## config.mk

```make
export PLATFORM = ihp-sg13g2
export DESIGN_NAME = ram_block_io
export DESIGN_NICKNAME = d
export VERILOG_FILES = /design/src/rtl/ram_block_io.sv
export SDC_FILE = /design/constraint.sdc
export NUM_CORES = 1
export LEC_CHECK = 0
export BUFFER_PORTS_ARGS = -buffer_cell sg13g2_buf_2
export CORE_MARGIN = 17
export CORE_UTILIZATION = 50
export DETAILED_ROUTE_END_ITERATION = 8
export GPL_TIMING_DRIVEN = 0
export HOLD_SLACK_MARGIN = 0.12
export PLACE_DENSITY = 0.89
export REMOVE_ABC_BUFFERS = 1
export SKIP_CTS_REPAIR_TIMING = 1
export SLEW_MARGIN = 20
export SYNTH_ARGS = -nofsm -noshare
export SYNTH_HDL_FRONTEND = slang
export SYNTH_SLANG_ARGS = --single-unit
```

## constraint.sdc

```tcl
create_clock -name clk -period 1.4 [get_ports clk]
set_clock_uncertainty 0.15 [all_clocks]
set_input_delay 0.28 -clock clk [delete_from_list [all_inputs] [get_ports clk]]
set_output_delay 0.28 -clock clk [all_outputs]
set_load 0.01 [all_outputs]
```

## src/rtl/ram_block_io.sv

```systemverilog
// Block transfer master for an 8-bit single-port RAM with a registered read.
// Optional write-back verification pass is enabled by RAM_BLOCK_IO_VERIFY_EN.
module ram_block_io #(
    parameter int BYTES = 8
) (
    input  logic               clk,
    input  logic               rst_n,
    input  logic               start_rd,
    input  logic               start_wr,
    input  logic [7:0]         base_addr,
    input  logic [8*BYTES-1:0] wr_block,
    output logic [8*BYTES-1:0] rd_block,
    output logic               busy,
    output logic               done,
    output logic               verify_err,
    output logic               ram_we,
    output logic [7:0]         ram_addr,
    output logic [7:0]         ram_din,
    input  logic [7:0]         ram_dout
);
    localparam int W  = 8 * BYTES;
    localparam int CW = $clog2(BYTES + 3);

    // state | meaning
    // IDLE  | waiting for start_rd / start_wr
    // RD    | issuing addresses and capturing bytes into rd_block
    // WR    | writing latched block, one byte per cycle
    // VFY   | reading block back and comparing with latched data
    localparam logic [1:0] S_IDLE = 2'd0;
    localparam logic [1:0] S_RD   = 2'd1;
    localparam logic [1:0] S_WR   = 2'd2;
    localparam logic [1:0] S_VFY  = 2'd3;

    logic [1:0]    state;
    logic [CW-1:0] cnt;
    logic [7:0]    base_q;
    logic [W-1:0]  wr_data;
    logic [W-1:0]  shreg;
    logic [W-1:0]  din_ext;
    logic [W-1:0]  captured;

    function automatic logic [W-1:0] rotl8(input logic [W-1:0] x);
        return (x << 8) | (x >> (W - 8));
    endfunction

    assign din_ext  = W'(ram_dout);
    assign captured = (shreg << 8) | din_ext;

    // cnt counts edges remaining in the current phase; terminal count is 1.
    always_ff @(posedge clk or negedge rst_n) begin
        if (!rst_n) begin
            state      <= S_IDLE;
            cnt        <= '0;
            base_q     <= '0;
            wr_data    <= '0;
            shreg      <= '0;
            rd_block   <= '0;
            busy       <= 1'b0;
            done       <= 1'b0;
            verify_err <= 1'b0;
            ram_we     <= 1'b0;
            ram_addr   <= '0;
            ram_din    <= '0;
        end else begin
            done <= 1'b0;
            case (state)
                S_IDLE: begin
                    if (start_rd) begin
                        state      <= S_RD;
                        busy       <= 1'b1;
                        cnt        <= CW'(BYTES + 1);
                        ram_addr   <= base_addr;
                        verify_err <= 1'b0;
                    end else if (start_wr) begin
                        state      <= S_WR;
                        busy       <= 1'b1;
                        cnt        <= CW'(BYTES);
                        ram_we     <= 1'b1;
                        ram_addr   <= base_addr;
                        ram_din    <= wr_block[W-1 -: 8];
                        wr_data    <= rotl8(wr_block);
                        base_q     <= base_addr;
                        verify_err <= 1'b0;
                    end
                end
                S_RD, S_VFY: begin
                    cnt <= cnt - CW'(1);
                    if (cnt == CW'(BYTES + 2))
                        ram_addr <= base_q;
                    else if (cnt > CW'(2))
                        ram_addr <= ram_addr + 8'd1;
                    if (cnt <= CW'(BYTES))
                        shreg <= captured;
                    if (cnt == CW'(1)) begin
                        state <= S_IDLE;
                        busy  <= 1'b0;
                        done  <= 1'b1;
                        if (state == S_RD)
                            rd_block <= captured;
`ifdef RAM_BLOCK_IO_VERIFY_EN
                        else
                            verify_err <= (captured != wr_data);
`endif
                    end
                end
                S_WR: begin
                    cnt <= cnt - CW'(1);
                    if (cnt == CW'(1)) begin
                        ram_we  <= 1'b0;
                        ram_din <= '0;
`ifdef RAM_BLOCK_IO_VERIFY_EN
                        // one idle edge lets the final write land before read-back starts
                        state   <= S_VFY;
                        cnt     <= CW'(BYTES + 2);
`else
                        state   <= S_IDLE;
                        busy    <= 1'b0;
                        done    <= 1'b1;
`endif
                    end else begin
                        ram_addr <= ram_addr + 8'd1;
                        ram_din  <= wr_data[W-1 -: 8];
                        wr_data  <= rotl8(wr_data);
                    end
                end
                default: state <= S_IDLE;
            endcase
        end
    end
endmodule

```

# [Word level (Yosys, flattened, before mapping)]
# Cells that the tools add are included.
[classes] eq_ne=12 n_addsub=2 n_bitwise=4 muxes=31 magnitude_cmp=2 reduce_logical=14
[ops] cell="2-to-1 mux 64 bit" count=3
[ops] cell="OR 64 x 8 -> 64 bit" count=3
[ops] cell="one-hot mux 64 bit (2 select lines)" count=1
[ops] cell="2-to-1 mux 8 bit" count=8
[ops] cell="one-hot mux 8 bit (3 select lines)" count=1
[ops] cell="one-hot mux 8 bit (2 select lines)" count=1
[ops] cell="AND reduction 3 bit" count=4
[ops] cell="adder 8 x 1 -> 8 bit (second input constant)" count=1
[ops] cell="2-to-1 mux 1 bit" count=8
[ops] cell="2-to-1 mux 4 bit" count=2
[ops] cell="inequality test 2 bit (second input constant)" count=4
[ops] cell="one-hot mux 4 bit (2 select lines)" count=1
[ops] cell="AND reduction 4 bit" count=2
[ops] cell="2-to-1 mux 2 bit" count=3
[ops] cell="inequality test 3 bit (second input constant)" count=2
[ops] cell="AND reduction 2 bit" count=3
[ops] cell="== test 2 bit (second input constant)" count=2
[ops] cell="== test 4 x 1 -> 1 bit (second input constant)" count=1
[ops] cell="== test 4 bit (second input constant)" count=1
[ops] cell="greater-than comparator 4 x 2 -> 1 bit (second input constant)" count=1
[ops] cell="less-or-equal comparator 4 bit (second input constant)" count=1
[ops] cell="one-hot mux 1 bit (2 select lines)" count=2
[ops] cell="one-hot mux 2 bit (2 select lines)" count=1
[ops] cell="nonzero test 2 bit" count=2
[ops] cell="7 further kinds" count=7
[word_totals] inputBits=84 reg_bits=218

# [Logic depth before layout (Yosys ltp)]
# Gate-level depths: netlist (run 1).
[depth] word_depth=4 mapped_depth=10

# [Least setup slack after synthesis (run 1)]
# OpenSTA, ideal clock, no wires.
[synth_path] kind="reg-to-reg" from="register state[0]" to="register wr_data[58]" slack_ns=0.010 path_stages_with_launch=10 t_arrival_ns=1.118 path_buffers=5 setup_time_ns=0.122 path_cell_list="dfrbpq_1 -> buf_8 -> nand2b_1 -> buf_4 -> nor4_2 -> or2_1 -> buf_8 -> buf_16 -> buf_16 -> mux2_1"
[synth_between] elab_chain_cells=3 elab_cells_between_ends=8 classes_between="eq/ne: 4; mux: 1; reduce/logical: 3"
[synth_rtl] element="from (decl)" line_no="34" text="logic [1:0] state;"
[synth_rtl] element="from (signal assigned)" line_no="52" text="state <= S_IDLE;"
[synth_rtl] element="from (signal assigned)" line_no="69" text="state <= S_RD;"
[synth_rtl] element="from (signal assigned)" line_no="75" text="state <= S_WR;"
[synth_rtl] element="== test 2 bit or zero test 2 bit (tied branches)" line_no="66" text="case (state)"
[synth_rtl] element="inequality test 2 bit (no source line) or nonzero test 2 bit (tied branches)"
[synth_rtl] element="AND reduction 4 bit (no source line)"
[synth_rtl] element="to (signal assigned)" line_no="81" text="wr_data <= rotl8(wr_block);"
[synth_rtl] element="to (signal assigned)" line_no="123" text="wr_data <= rotl8(wr_data);"
[synth_rtl] element="to (decl)" line_no="37" text="logic [W-1:0] wr_data;"
# Parallel ways exist; a longest one is shown, timed or not.
# A chain may end at the register's enable or synchronous reset.

# [Worst setup path after layout (run 1)]
[layout_path] from="register state[0]" to="register wr_data[34]"
# The elaborated chain is that of the path after synthesis.

==> impl_summary.log, run 1 <==
INFO  metric clockRootBuffer = buf_8
INFO  metric synthesis.area = 0.0169 mm^2
INFO  metric clk_slew_on_worst_s_h_paths = 30 ps
INFO  metric timing.hold.ws = 128 ps
INFO  metric io_buffer_count = 166
INFO  metric final.min_clock_period = 1710 ps
INFO  metric sequential_share_of_the_synthesized_area = 62.7%
INFO  metric tritoncts = done
INFO  metric unique_cell_type_count_in_the_yosys_netlist = 28
INFO  metric dr.pass1.iters = 4
INFO  metric tritoncts.num_buffers = 33
INFO  metric post-route-period-util = 122%
INFO  metric area_of_placed_instances = 0.0185 mm^2
INFO  metric grt_pass1_wl = 46300 um
INFO  metric aggregate_routed_wire_length = 33700 um
INFO  metric gpl.final_weighted_congestion = 0.526
INFO  metric final_hold_viol_count = 0
INFO  metric syn-instance-count = 652
INFO  metric cp-end-kind = register
INFO  metric die_h = 218 um
INFO  metric report.final.setup_viol = 78
INFO  metric grt_remaining_overflow = 0
INFO  metric worst_slack_after_detailed_placement = -945 ps
INFO  metric core_area = 0.0333 mm^2
INFO  metric n_tap_cell = 0
INFO  metric maxCapViolCount = 0
INFO  metric clockBufferDepth = 3
INFO  metric syn_to_final_growth = 30.9%
INFO  metric crit_type = reg2reg
INFO  metric pin_count_of_the_biggest_net_entering_global_routing = 9
INFO  metric violations = negative setup slack
INFO  metric fmax = 586 MHz
INFO  metric synthesis.area_per_instance = 26.0 um^2
INFO  metric floorplan.die.width = 218 um
INFO  metric final.setup.worst_slack = -307 ps
INFO  metric drtIter0Drc = 304
INFO  metric vias = 6366
INFO  metric max-vdd-ir-drop = 22.4 mV
INFO  metric ys_seq_elements = 217
INFO  metric track_usage = 8.26%
INFO  metric yosysWarnings = 1
INFO  metric drive_gt1_share = 27.2%
INFO  metric io-pin-count = 168
INFO  metric crit_fanout = 7
INFO  metric final_core_occ = 66.7%
INFO  metric rsz_0062_raised_after_global_routing = yes
INFO  metric min-delay-path-class = in2reg
INFO  metric r2r_setup_slack = -310 ps
INFO  metric cts_htree_levels = 2
INFO  metric finish.instance_area = 0.0222 mm^2
INFO  metric antenna-diode-count = 0
INFO  metric design.final.nets = 1074
INFO  metric actual_transition_at_the_worst_max_transition_pin = 368 ps
INFO  metric most_frequent_standard_cell_in_the_layout_excluding_fill_and_tap_cells = mux2_1
INFO  metric slew_viol_final = 0
INFO  metric finalSetupTns = -17480 ps
INFO  metric worstPathArrival = 1730 ps
INFO  metric setup.worst_path.start_class = register
INFO  metric layout.cells.most_common_list = 236 x mux2_1, 214 x dfrbpq_1, 174 x buf_2, 65 x dlygate4sd3_1, 64 x buf_1
INFO  metric clk-insertion-delay-late = 300 ps
INFO  metric relSlewSlack = 85.3%
INFO  metric antenna_found_initial = 0
INFO  metric status = finished with violations
INFO  metric pwr_density_cell = 1210 mW/mm^2
INFO  metric dieArea = 0.0476 mm^2
INFO  metric leakagePower = 931 nW
INFO  metric worst-endpoint-required = 1420 ps
INFO  metric dpl.cell_count = 865
INFO  metric via_count_of_the_first_global_routing_pass = 6361
INFO  metric antenna_left = 0
INFO  metric post_drt_via_cell_ratio = 6.43
INFO  metric start_util = 50.9%
INFO  metric fillers = 1328
INFO  metric drc = 0
INFO  metric layoutNonFillerInstCount = 990
INFO  metric clock-sinks = 217
INFO  metric dp.final_hpwl = 23000 um
INFO  metric fanout_violations = 0
INFO  metric totalPowerFinal = 26.9 mW
INFO  metric num_rows = 48
INFO  metric wire_per_inst = 34.0 um
## cell usage after synthesis, drive strengths merged
| cell type | number | area (um^2) |
|---|---|---|
| a21o | 11 | 140 |
| a21oi | 11 | 99.8 |
| a221oi | 10 | 145 |
| a22oi | 7 | 75.9 |
| and2 | 6 | 54.4 |
| and4 | 1 | 14.5 |
| buf | 44 | 579 |
| dfrbpq | 217 | 10600 |
| inv | 13 | 70.8 |
| mux2 | 236 | 4280 |
| nand2 | 9 | 65.3 |
| nand2b | 7 | 63.5 |
| nand3 | 5 | 45.4 |
| nand3b | 1 | 12.7 |
| nor2 | 19 | 142 |
| nor2b | 7 | 63.5 |
| nor3 | 13 | 118 |
| nor4 | 2 | 32.7 |
| o21ai | 27 | 245 |
| or2 | 2 | 18.1 |
| or3 | 3 | 38.1 |
| tielo | 1 | 7.26 |
## kinds of logic (layout without fill, tap and decap cells)
group           Yosys count  in the layout  synth area share, %
buf+inv                  57            395                 3.83
other cells               1              1               0.0428
flops                   217            217                 62.7
mux                     236            236                 25.3
simple gates             75             75                 3.94
compound gates           66             66                 4.16
## layer usage
layer | vias up | wire length (um) | GRT usage [%] | share of wire, %
Metal5 | - | 12 | 0 | 0.036
Metal2 | 2985 | 19200 | 21.6 | 57
Metal1 | 3183 | - | - | -
Metal4 | 2 | 1270 | 0.0832 | 3.8
Metal3 | 196 | 13200 | 12.4 | 39
## where the power goes
part	switching, mW	total (mW)	internal [mW]
clock	1.74	5.00	3.26
sequential	1.32	14.1	12.7
combinational	2.97	7.86	4.89
## layout make-up
class / count / area (um^2) / share of cell area (%)
Tie cell: 1 / 7.26 / 0.0327
Timing Repair Buffer: 347 / 4320 / 19.5
Sequential cell: 217 / 10600 / 48.0
Multi-Input combinational cell: 377 / 5710 / 25.7
Inverter: 13 / 70.8 / 0.319
Clock buffer: 34 / 1430 / 6.46
Clock inverter: 1 / 5.44 / 0.0245
## flip-flops by register name, indices dropped and copies added, names as in the netlist
| name | count |
|---|---|
| rd_block | 64 |
| wr_data | 64 |
| shreg | 56 |
| base_q | 8 |
| ram_addr | 8 |
| ram_din | 8 |
| cnt | 4 |
| state | 2 |
| busy | 1 |
| done | 1 |
| ram_we | 1 |
## worst max-delay path: stages, from the launching register on
cell and delay [ps]:
dfrbpq_2 190, buf_8 80, nand2b_2 110, buf_8 100, buf_16 70, nor4_2 240, or2_2 220, buf_8 100
buf_16 70, buf_8 70, mux2_1 160
## path summary, 6_finish.rpt
| path | startpoint | end | cells past startpoint |
|---|---|---|---|
| setup / recovery | state[0]$_DFFE_PN0P_ | wr_data[34]$_DFFE_PN0P_ | 10 |
| hold / removal | wr_block[51] | wr_data[59]$_DFFE_PN0P_ | 3 |
| setup reg to reg | state[0]$_DFFE_PN0P_ | wr_data[34]$_DFFE_PN0P_ | 10 |
| hold reg to reg | wr_data[14]$_DFFE_PN0P_ | wr_data[14]$_DFFE_PN0P_ | 2 |
| max in group asynchronous | rst_n | ram_addr[1]$_DFFE_PN0P_ | 6 |
| min in group asynchronous | rst_n | shreg[53]$_DFFE_PN0P_ | 3 |
Power figures use the tool's default switching activity.
==> run 2, diff against run 1 <==
==> constraint.sdc (replaced) <==
create_clock -name clk -period 1.4 [get_ports clk]
set_clock_uncertainty 0.15 [all_clocks]
set_input_delay 0.07 -clock clk [delete_from_list [all_inputs] [get_ports clk]]
set_output_delay 0.07 -clock clk [all_outputs]
set_load 0.01 [all_outputs]
==> run 2 against run 1 <==
Against the previous run:
- the flow still finishes with violations (negative setup slack)
- sequential cell count is the same
- combinational power is 1% higher
- count of clock-buffer cells in the layout is the same
- non-clock buffer count grew 18
- highest routed layer is now Metal4
==> impl_summary.log, run 2 (synthesis gave the netlist of run 1 again) <==
INFO  metric post-route-period-util = 119%
INFO  metric dr.pass1.iters = 5
INFO  metric n_tap_cell = 0
INFO  metric aggregate_routed_wire_length = 34800 um
INFO  metric die_h = 218 um
INFO  metric fmax = 602 MHz
INFO  metric post_drt_via_cell_ratio = 6.49
INFO  metric final.min_clock_period = 1660 ps
INFO  metric leakagePower = 917 nW
INFO  metric timing.hold.ws = 109 ps
INFO  metric worst-endpoint-required = 1420 ps
INFO  metric io_buffer_count = 166
INFO  metric most_frequent_standard_cell_in_the_layout_excluding_fill_and_tap_cells = mux2_1
INFO  metric reg2reg_depth = 10
INFO  metric dp.final_hpwl = 23000 um
INFO  metric clockRootBuffer = buf_8
INFO  metric fanout_violations = 0
INFO  metric gpl.final_weighted_congestion = 0.526
INFO  metric pwr_density_cell = 1200 mW/mm^2
INFO  metric report.final.setup_viol = 78
INFO  metric antenna-diode-count = 0
INFO  metric drive_gt1_share = 26.6%
INFO  metric setup.worst_path.start_class = register
INFO  metric routedLengthmetal2 = 19600 um
INFO  metric track_usage = 8.26%
INFO  metric max-vdd-ir-drop = 22.4 mV
INFO  metric pin_count_of_the_biggest_net_entering_global_routing = 9
INFO  metric fillers = 1315
INFO  metric crit_type = reg2reg
INFO  metric clk-insertion-delay-late = 300 ps
INFO  metric cp-end-kind = register
INFO  metric relSlewSlack = 85.3%
INFO  metric io-pin-count = 168
INFO  metric tritoncts = done
INFO  metric wire_per_inst = 34.5 um
INFO  metric grt_pass1_wl = 46300 um
INFO  metric layout.cells.most_common_list = 236 x mux2_1, 214 x dfrbpq_1, 173 x buf_2, 83 x dlygate4sd3_1, 65 x buf_1
INFO  metric reg_top3 = rd_block: 64 flops, wr_data: 64 flops, shreg: 56 flops
INFO  metric violations = negative setup slack
INFO  metric num_rows = 48
INFO  metric dieArea = 0.0476 mm^2
INFO  metric drc = 0
INFO  metric tritoncts.num_buffers = 33
INFO  metric clk_slew_on_worst_s_h_paths = 30 ps
INFO  metric r2r_start = state[0]$_DFFE_PN0P_
INFO  metric crit_fanout = 8
INFO  metric via_count_of_the_first_global_routing_pass = 6361
INFO  metric vias = 6537
INFO  metric metal4_wirelength = 1900 um
INFO  metric drtIter0Drc = 409
INFO  metric start_util = 50.9%
INFO  metric antenna_left = 0
INFO  metric grt_remaining_overflow = 0
INFO  metric status = finished with violations
INFO  metric syn_to_final_growth = 32.6%
INFO  metric final.setup.worst_slack = -262 ps
INFO  metric metal3_length = 13300 um
INFO  metric min-delay-path-class = in2async
INFO  metric actual_transition_at_the_worst_max_transition_pin = 369 ps
INFO  metric r2r_setup_slack = -260 ps
INFO  metric antenna_found_initial = 0
INFO  metric final_hold_viol_count = 0
INFO  metric clock-sinks = 217
INFO  metric clockBufferDepth = 3
INFO  metric cts_htree_levels = 2
INFO  metric totalPowerFinal = 27.1 mW
INFO  metric floorplan.die.width = 218 um
INFO  metric design.final.nets = 1092
INFO  metric core_area = 0.0333 mm^2
INFO  metric r2r_end = wr_data[16]$_DFFE_PN0P_
INFO  metric slew_viol_final = 0
INFO  metric rsz_0062_raised_after_global_routing = yes
INFO  metric maxCapViolCount = 0
INFO  metric worstPathArrival = 1690 ps
## run 2: cell types whose count changed in the layout (fill, tap and decap cells not counted)
cell           change
dlygate4sd3_1     +18
buf_1              +1
buf_2              -1
## run 2: worst max-delay path by stage
stage | start | to | slack (ps) | depth (start not counted)
final | state[0]$_DFFE_PN0P_ | wr_data[16]$_DFFE_PN0P_ | -260 | 10
after global placement | state[0]$_DFFE_PN0P_ | wr_data[30]$_DFFE_PN0P_ | -3520 | 4
after detailed placement | state[0]$_DFFE_PN0P_ | wr_data[61]$_DFFE_PN0P_ | -950 | 10
after floorplan | state[0]$_DFFE_PN0P_ | wr_data[11]$_DFFE_PN0P_ | -2230 | 4
after global routing | state[0]$_DFFE_PN0P_ | wr_data[16]$_DFFE_PN0P_ | -320 | 10
after CTS | state[0]$_DFFE_PN0P_ | wr_data[8]$_DFFE_PN0P_ | -960 | 10
## run 2: layer usage
metal / GRT usage [%] / up-vias / part of all wire (%)
Metal1: - / 3223 / -
Metal2: 21.6 / 3093 / 56
Metal3: 12.4 / 221 / 38
Metal4: 0.0832 / 0 / 5.5
Metal5: 0 / - / 0
## run 2: power by group
part	total (mW)	internal, mW	switching [mW]
registers	14.1	12.7	1.33
logic	7.96	4.93	3.03
clock network	5.02	3.26	1.76
total	27.1	20.9	6.12
## run 2: cell type report
type	count	area [um^2]	area share, %
flip-flops and latches	217	10600	47.3
clock inverters	1	5.44	0.0242
multi-input cells	377	5710	25.4
clock buffers	34	1430	6.38
inverters	13	70.8	0.315
tie cells	1	7.26	0.0323
repair buffers	365	4610	20.5
## run 2: through the flow
step	TNS, ps	worst slack [ps]	instances	area (um^2)	utilization, %
floorplan	-363870	-2230	608	16400	-
global placement	-937490	-3520	774	17900	53.7
detailed placement	-92890	-945	865	18500	55.7
CTS	-95550	-962	900	20000	60.0
global route	-20870	-319	1008	22500	67.5
finish	-13640	-262	1008	22500	67.5
## run 2: worst max-delay path, stage by stage (launching register included)
cell and delay (ps):
dfrbpq_2 190, buf_8 80, nand2b_2 120, buf_8 100, buf_16 70, nor4_2 190, or2_2 210, buf_8 100
buf_16 70, buf_16 70, mux2_1 170
==> run 3, diff against run 2 <==
Settings changed: BUFFER_PORTS_ARGS -buffer_cell sg13g2_buf_2 to -buffer_cell sg13g2_buf_1, CORE_UTILIZATION 50 to 26, PLACE_DENSITY 0.89 to 0.57.
==> run 3 against run 2 <==
Against the previous run:
- via count fell by 6.0%
- combinational power shrank 3.0%
- largest cell class unchanged
- largest power group unchanged
- sequential cell count stayed put
- the run still ends with negative setup slack unresolved
- count of clock-buffer cells in the layout stayed put
- power shrank 1.2%
- non-clock buffer count increased by 17
- global-route usage is 3.1 points lower
- cell count rose by 1.7%
- core utilization fell by 33 points
- die area increased by 76%
==> impl_summary.log, run 3 (synthesis gave the netlist of run 1 again) <==
INFO  metric final.setup.worst_slack = -201 ps
INFO  metric min-delay-path-class = in2reg
INFO  metric worst-endpoint-required = 1440 ps
INFO  metric finish.instance_area = 0.0224 mm^2
INFO  metric dp.final_hpwl = 25700 um
INFO  metric vias = 6142
INFO  metric syn_to_final_growth = 32.1%
INFO  metric dpl.cell_count = 865
INFO  metric n_tap_cell = 0
INFO  metric pwr_density_cell = 1190 mW/mm^2
INFO  metric clockBufferDepth = 3
INFO  metric finalSetupTns = -10240 ps
INFO  metric worst_path_largest_cell_delay = 200 ps
INFO  metric fillers = 3987
INFO  metric die_h = 289 um
INFO  metric start_util = 26.2%
INFO  metric post-route-period-util = 114%
INFO  metric area_of_placed_instances = 0.0182 mm^2
INFO  metric crit_fanout = 8
INFO  metric clk_slew_on_worst_s_h_paths = 30 ps
INFO  metric antenna-diode-count = 0
INFO  metric layoutNonFillerInstCount = 1025
INFO  metric gpl.final_weighted_congestion = 0.505
INFO  metric clk-insertion-delay-late = 310 ps
INFO  metric num_rows = 67
INFO  metric dr.pass1.iters = 4
INFO  metric fmax = 624 MHz
INFO  metric cp_slowest_cell = or2_2
INFO  metric dieArea = 0.0837 mm^2
INFO  metric crit_type = reg2reg
INFO  metric via_count_of_the_first_global_routing_pass = 6513
INFO  metric leakagePower = 2820 nW
INFO  metric fanout_violations = 0
INFO  metric max-vdd-ir-drop = 9.11 mV
INFO  metric cts_htree_levels = 2
INFO  metric rsz_0062_raised_after_global_routing = yes
INFO  metric most_frequent_standard_cell_in_the_layout_excluding_fill_and_tap_cells = buf_1
INFO  metric crit_family = buffers and inverters
INFO  metric antenna_left = 0
INFO  metric antenna_found_initial = 0
INFO  metric post_drt_via_cell_ratio = 5.99
INFO  metric layout.cells.most_common_list = 242 x buf_1, 236 x mux2_1, 212 x dfrbpq_1, 84 x dlygate4sd3_1, 45 x buf_16
INFO  metric cp-end-kind = register
INFO  metric reg_top3 = rd_block: 64 flops, wr_data: 64 flops, shreg: 56 flops
INFO  metric grt_remaining_overflow = 0
INFO  metric actual_transition_at_the_worst_max_transition_pin = 429 ps
INFO  metric aggregate_routed_wire_length = 34900 um
INFO  metric drc = 0
INFO  metric report.final.setup_viol = 89
INFO  metric grt_pass1_wl = 50100 um
INFO  metric final_hold_viol_count = 0
INFO  metric tritoncts.num_buffers = 33
INFO  metric clock-sinks = 217
INFO  metric io-pin-count = 168
INFO  metric final.min_clock_period = 1600 ps
INFO  metric design.final.nets = 1109
INFO  metric setup.worst_path.start_class = register
INFO  metric drive_gt1_share = 10.1%
INFO  metric drtIter0Drc = 275
INFO  metric slew_viol_final = 0
INFO  metric relSlewSlack = 82.9%
INFO  metric totalPowerFinal = 26.7 mW
INFO  metric violations = negative setup slack
INFO  metric tritoncts = done
INFO  metric track_usage = 5.20%
INFO  metric status = finished with violations
INFO  metric crit_path_cell_trace = buf_8 -> nand2b_1 -> buf_8 -> buf_16 -> nor4_2 -> or2_2 -> buf_8 -> buf_16 -> buf_16 -> mux2_1
INFO  metric floorplan.die.width = 289 um
INFO  metric pin_count_of_the_biggest_net_entering_global_routing = 9
INFO  metric core_area = 0.0646 mm^2
INFO  metric io_buffer_count = 166
INFO  metric maxCapViolCount = 0
INFO  metric sequential_standard_cell_area = 0.0106 mm^2
INFO  metric wire_per_inst = 34.1 um
INFO  metric multiInputGateArea = 0.00569 mm^2
INFO  metric worstPathArrival = 1640 ps
INFO  metric clockRootBuffer = buf_8
INFO  metric cp.buffers_inverters = 6
[run 3: cell types whose count changed in the layout (fill, tap and decap cells not counted), moves of 2 or more]
| cell | delta |
|---|---|
| buf_1 | +177 |
| buf_16 | +2 |
| buf_2 | -162 |
| buf_4 | -4 |
| buf_8 | +3 |
| dfrbpq_1 | -2 |
| dfrbpq_2 | +2 |
| nor2_1 | +3 |
| nor2_2 | -3 |
[run 3: layer usage]
| metal | wire length, um | vias to the layer above | global-route usage (%) | share of wire (%) |
|---|---|---|---|---|
| Metal5 | 0 | - | 0 | 0 |
| Metal4 | 324 | 0 | 0 | 0.93 |
| Metal3 | 15500 | 39 | 8.58 | 45 |
| Metal2 | 19100 | 2851 | 12.6 | 55 |
| Metal1 | - | 3252 | - | - |
[run 3: path summary, 6_finish.rpt]
path / slack [ps] / endpoint / depth (start not counted) / from
min in group asynchronous: 140 / wr_data[6]$_DFFE_PN0P_ / 2 / rst_n
min reg2reg: 140 / wr_data[10]$_DFFE_PN0P_ / 2 / wr_data[10]$_DFFE_PN0P_
max reg2reg: -200 / wr_data[57]$_DFFE_PN0P_ / 10 / state[0]$_DFFE_PN0P_
max: -200 / wr_data[57]$_DFFE_PN0P_ / 10 / state[0]$_DFFE_PN0P_
min: 120 / ram_din[0]$_DFFE_PN0P_ / 5 / start_rd
max in group asynchronous: 180 / shreg[1]$_DFFE_PN0P_ / 6 / rst_n
[run 3: cell type report]
class | count | share of cell area, %
flip-flops and latches | 217 | 47.5
inverters | 13 | 0.316
clock buffers | 34 | 6.40
repair buffers | 382 | 20.3
tie cells | 1 | 0.0324
multi-input cells | 377 | 25.4
clock inverters | 1 | 0.0243
[run 3: report_power, final]
part / switching (mW) / internal [mW]
registers: 1.19 / 12.7
clock network: 1.81 / 3.26
logic: 2.88 / 4.84
[run 3: per-stage QoR]
step	hold WS (ps)	setup slack (ps)	utilization, %
2_1_floorplan	16.9	-2230	-
3_3_place_gp	112	-4470	27.2
3_5_place_dp	125	-1310	28.2
4_1_cts	-217	-1330	30.5
5_1_grt	135	-259	34.7
6_report	125	-201	34.7
[run 3: tightest hold or removal path: stages]
cell and delay (ps):
buf_1 80, nand2b_1 110, nor2_1 130, a21oi_1 110, o21ai_1 50
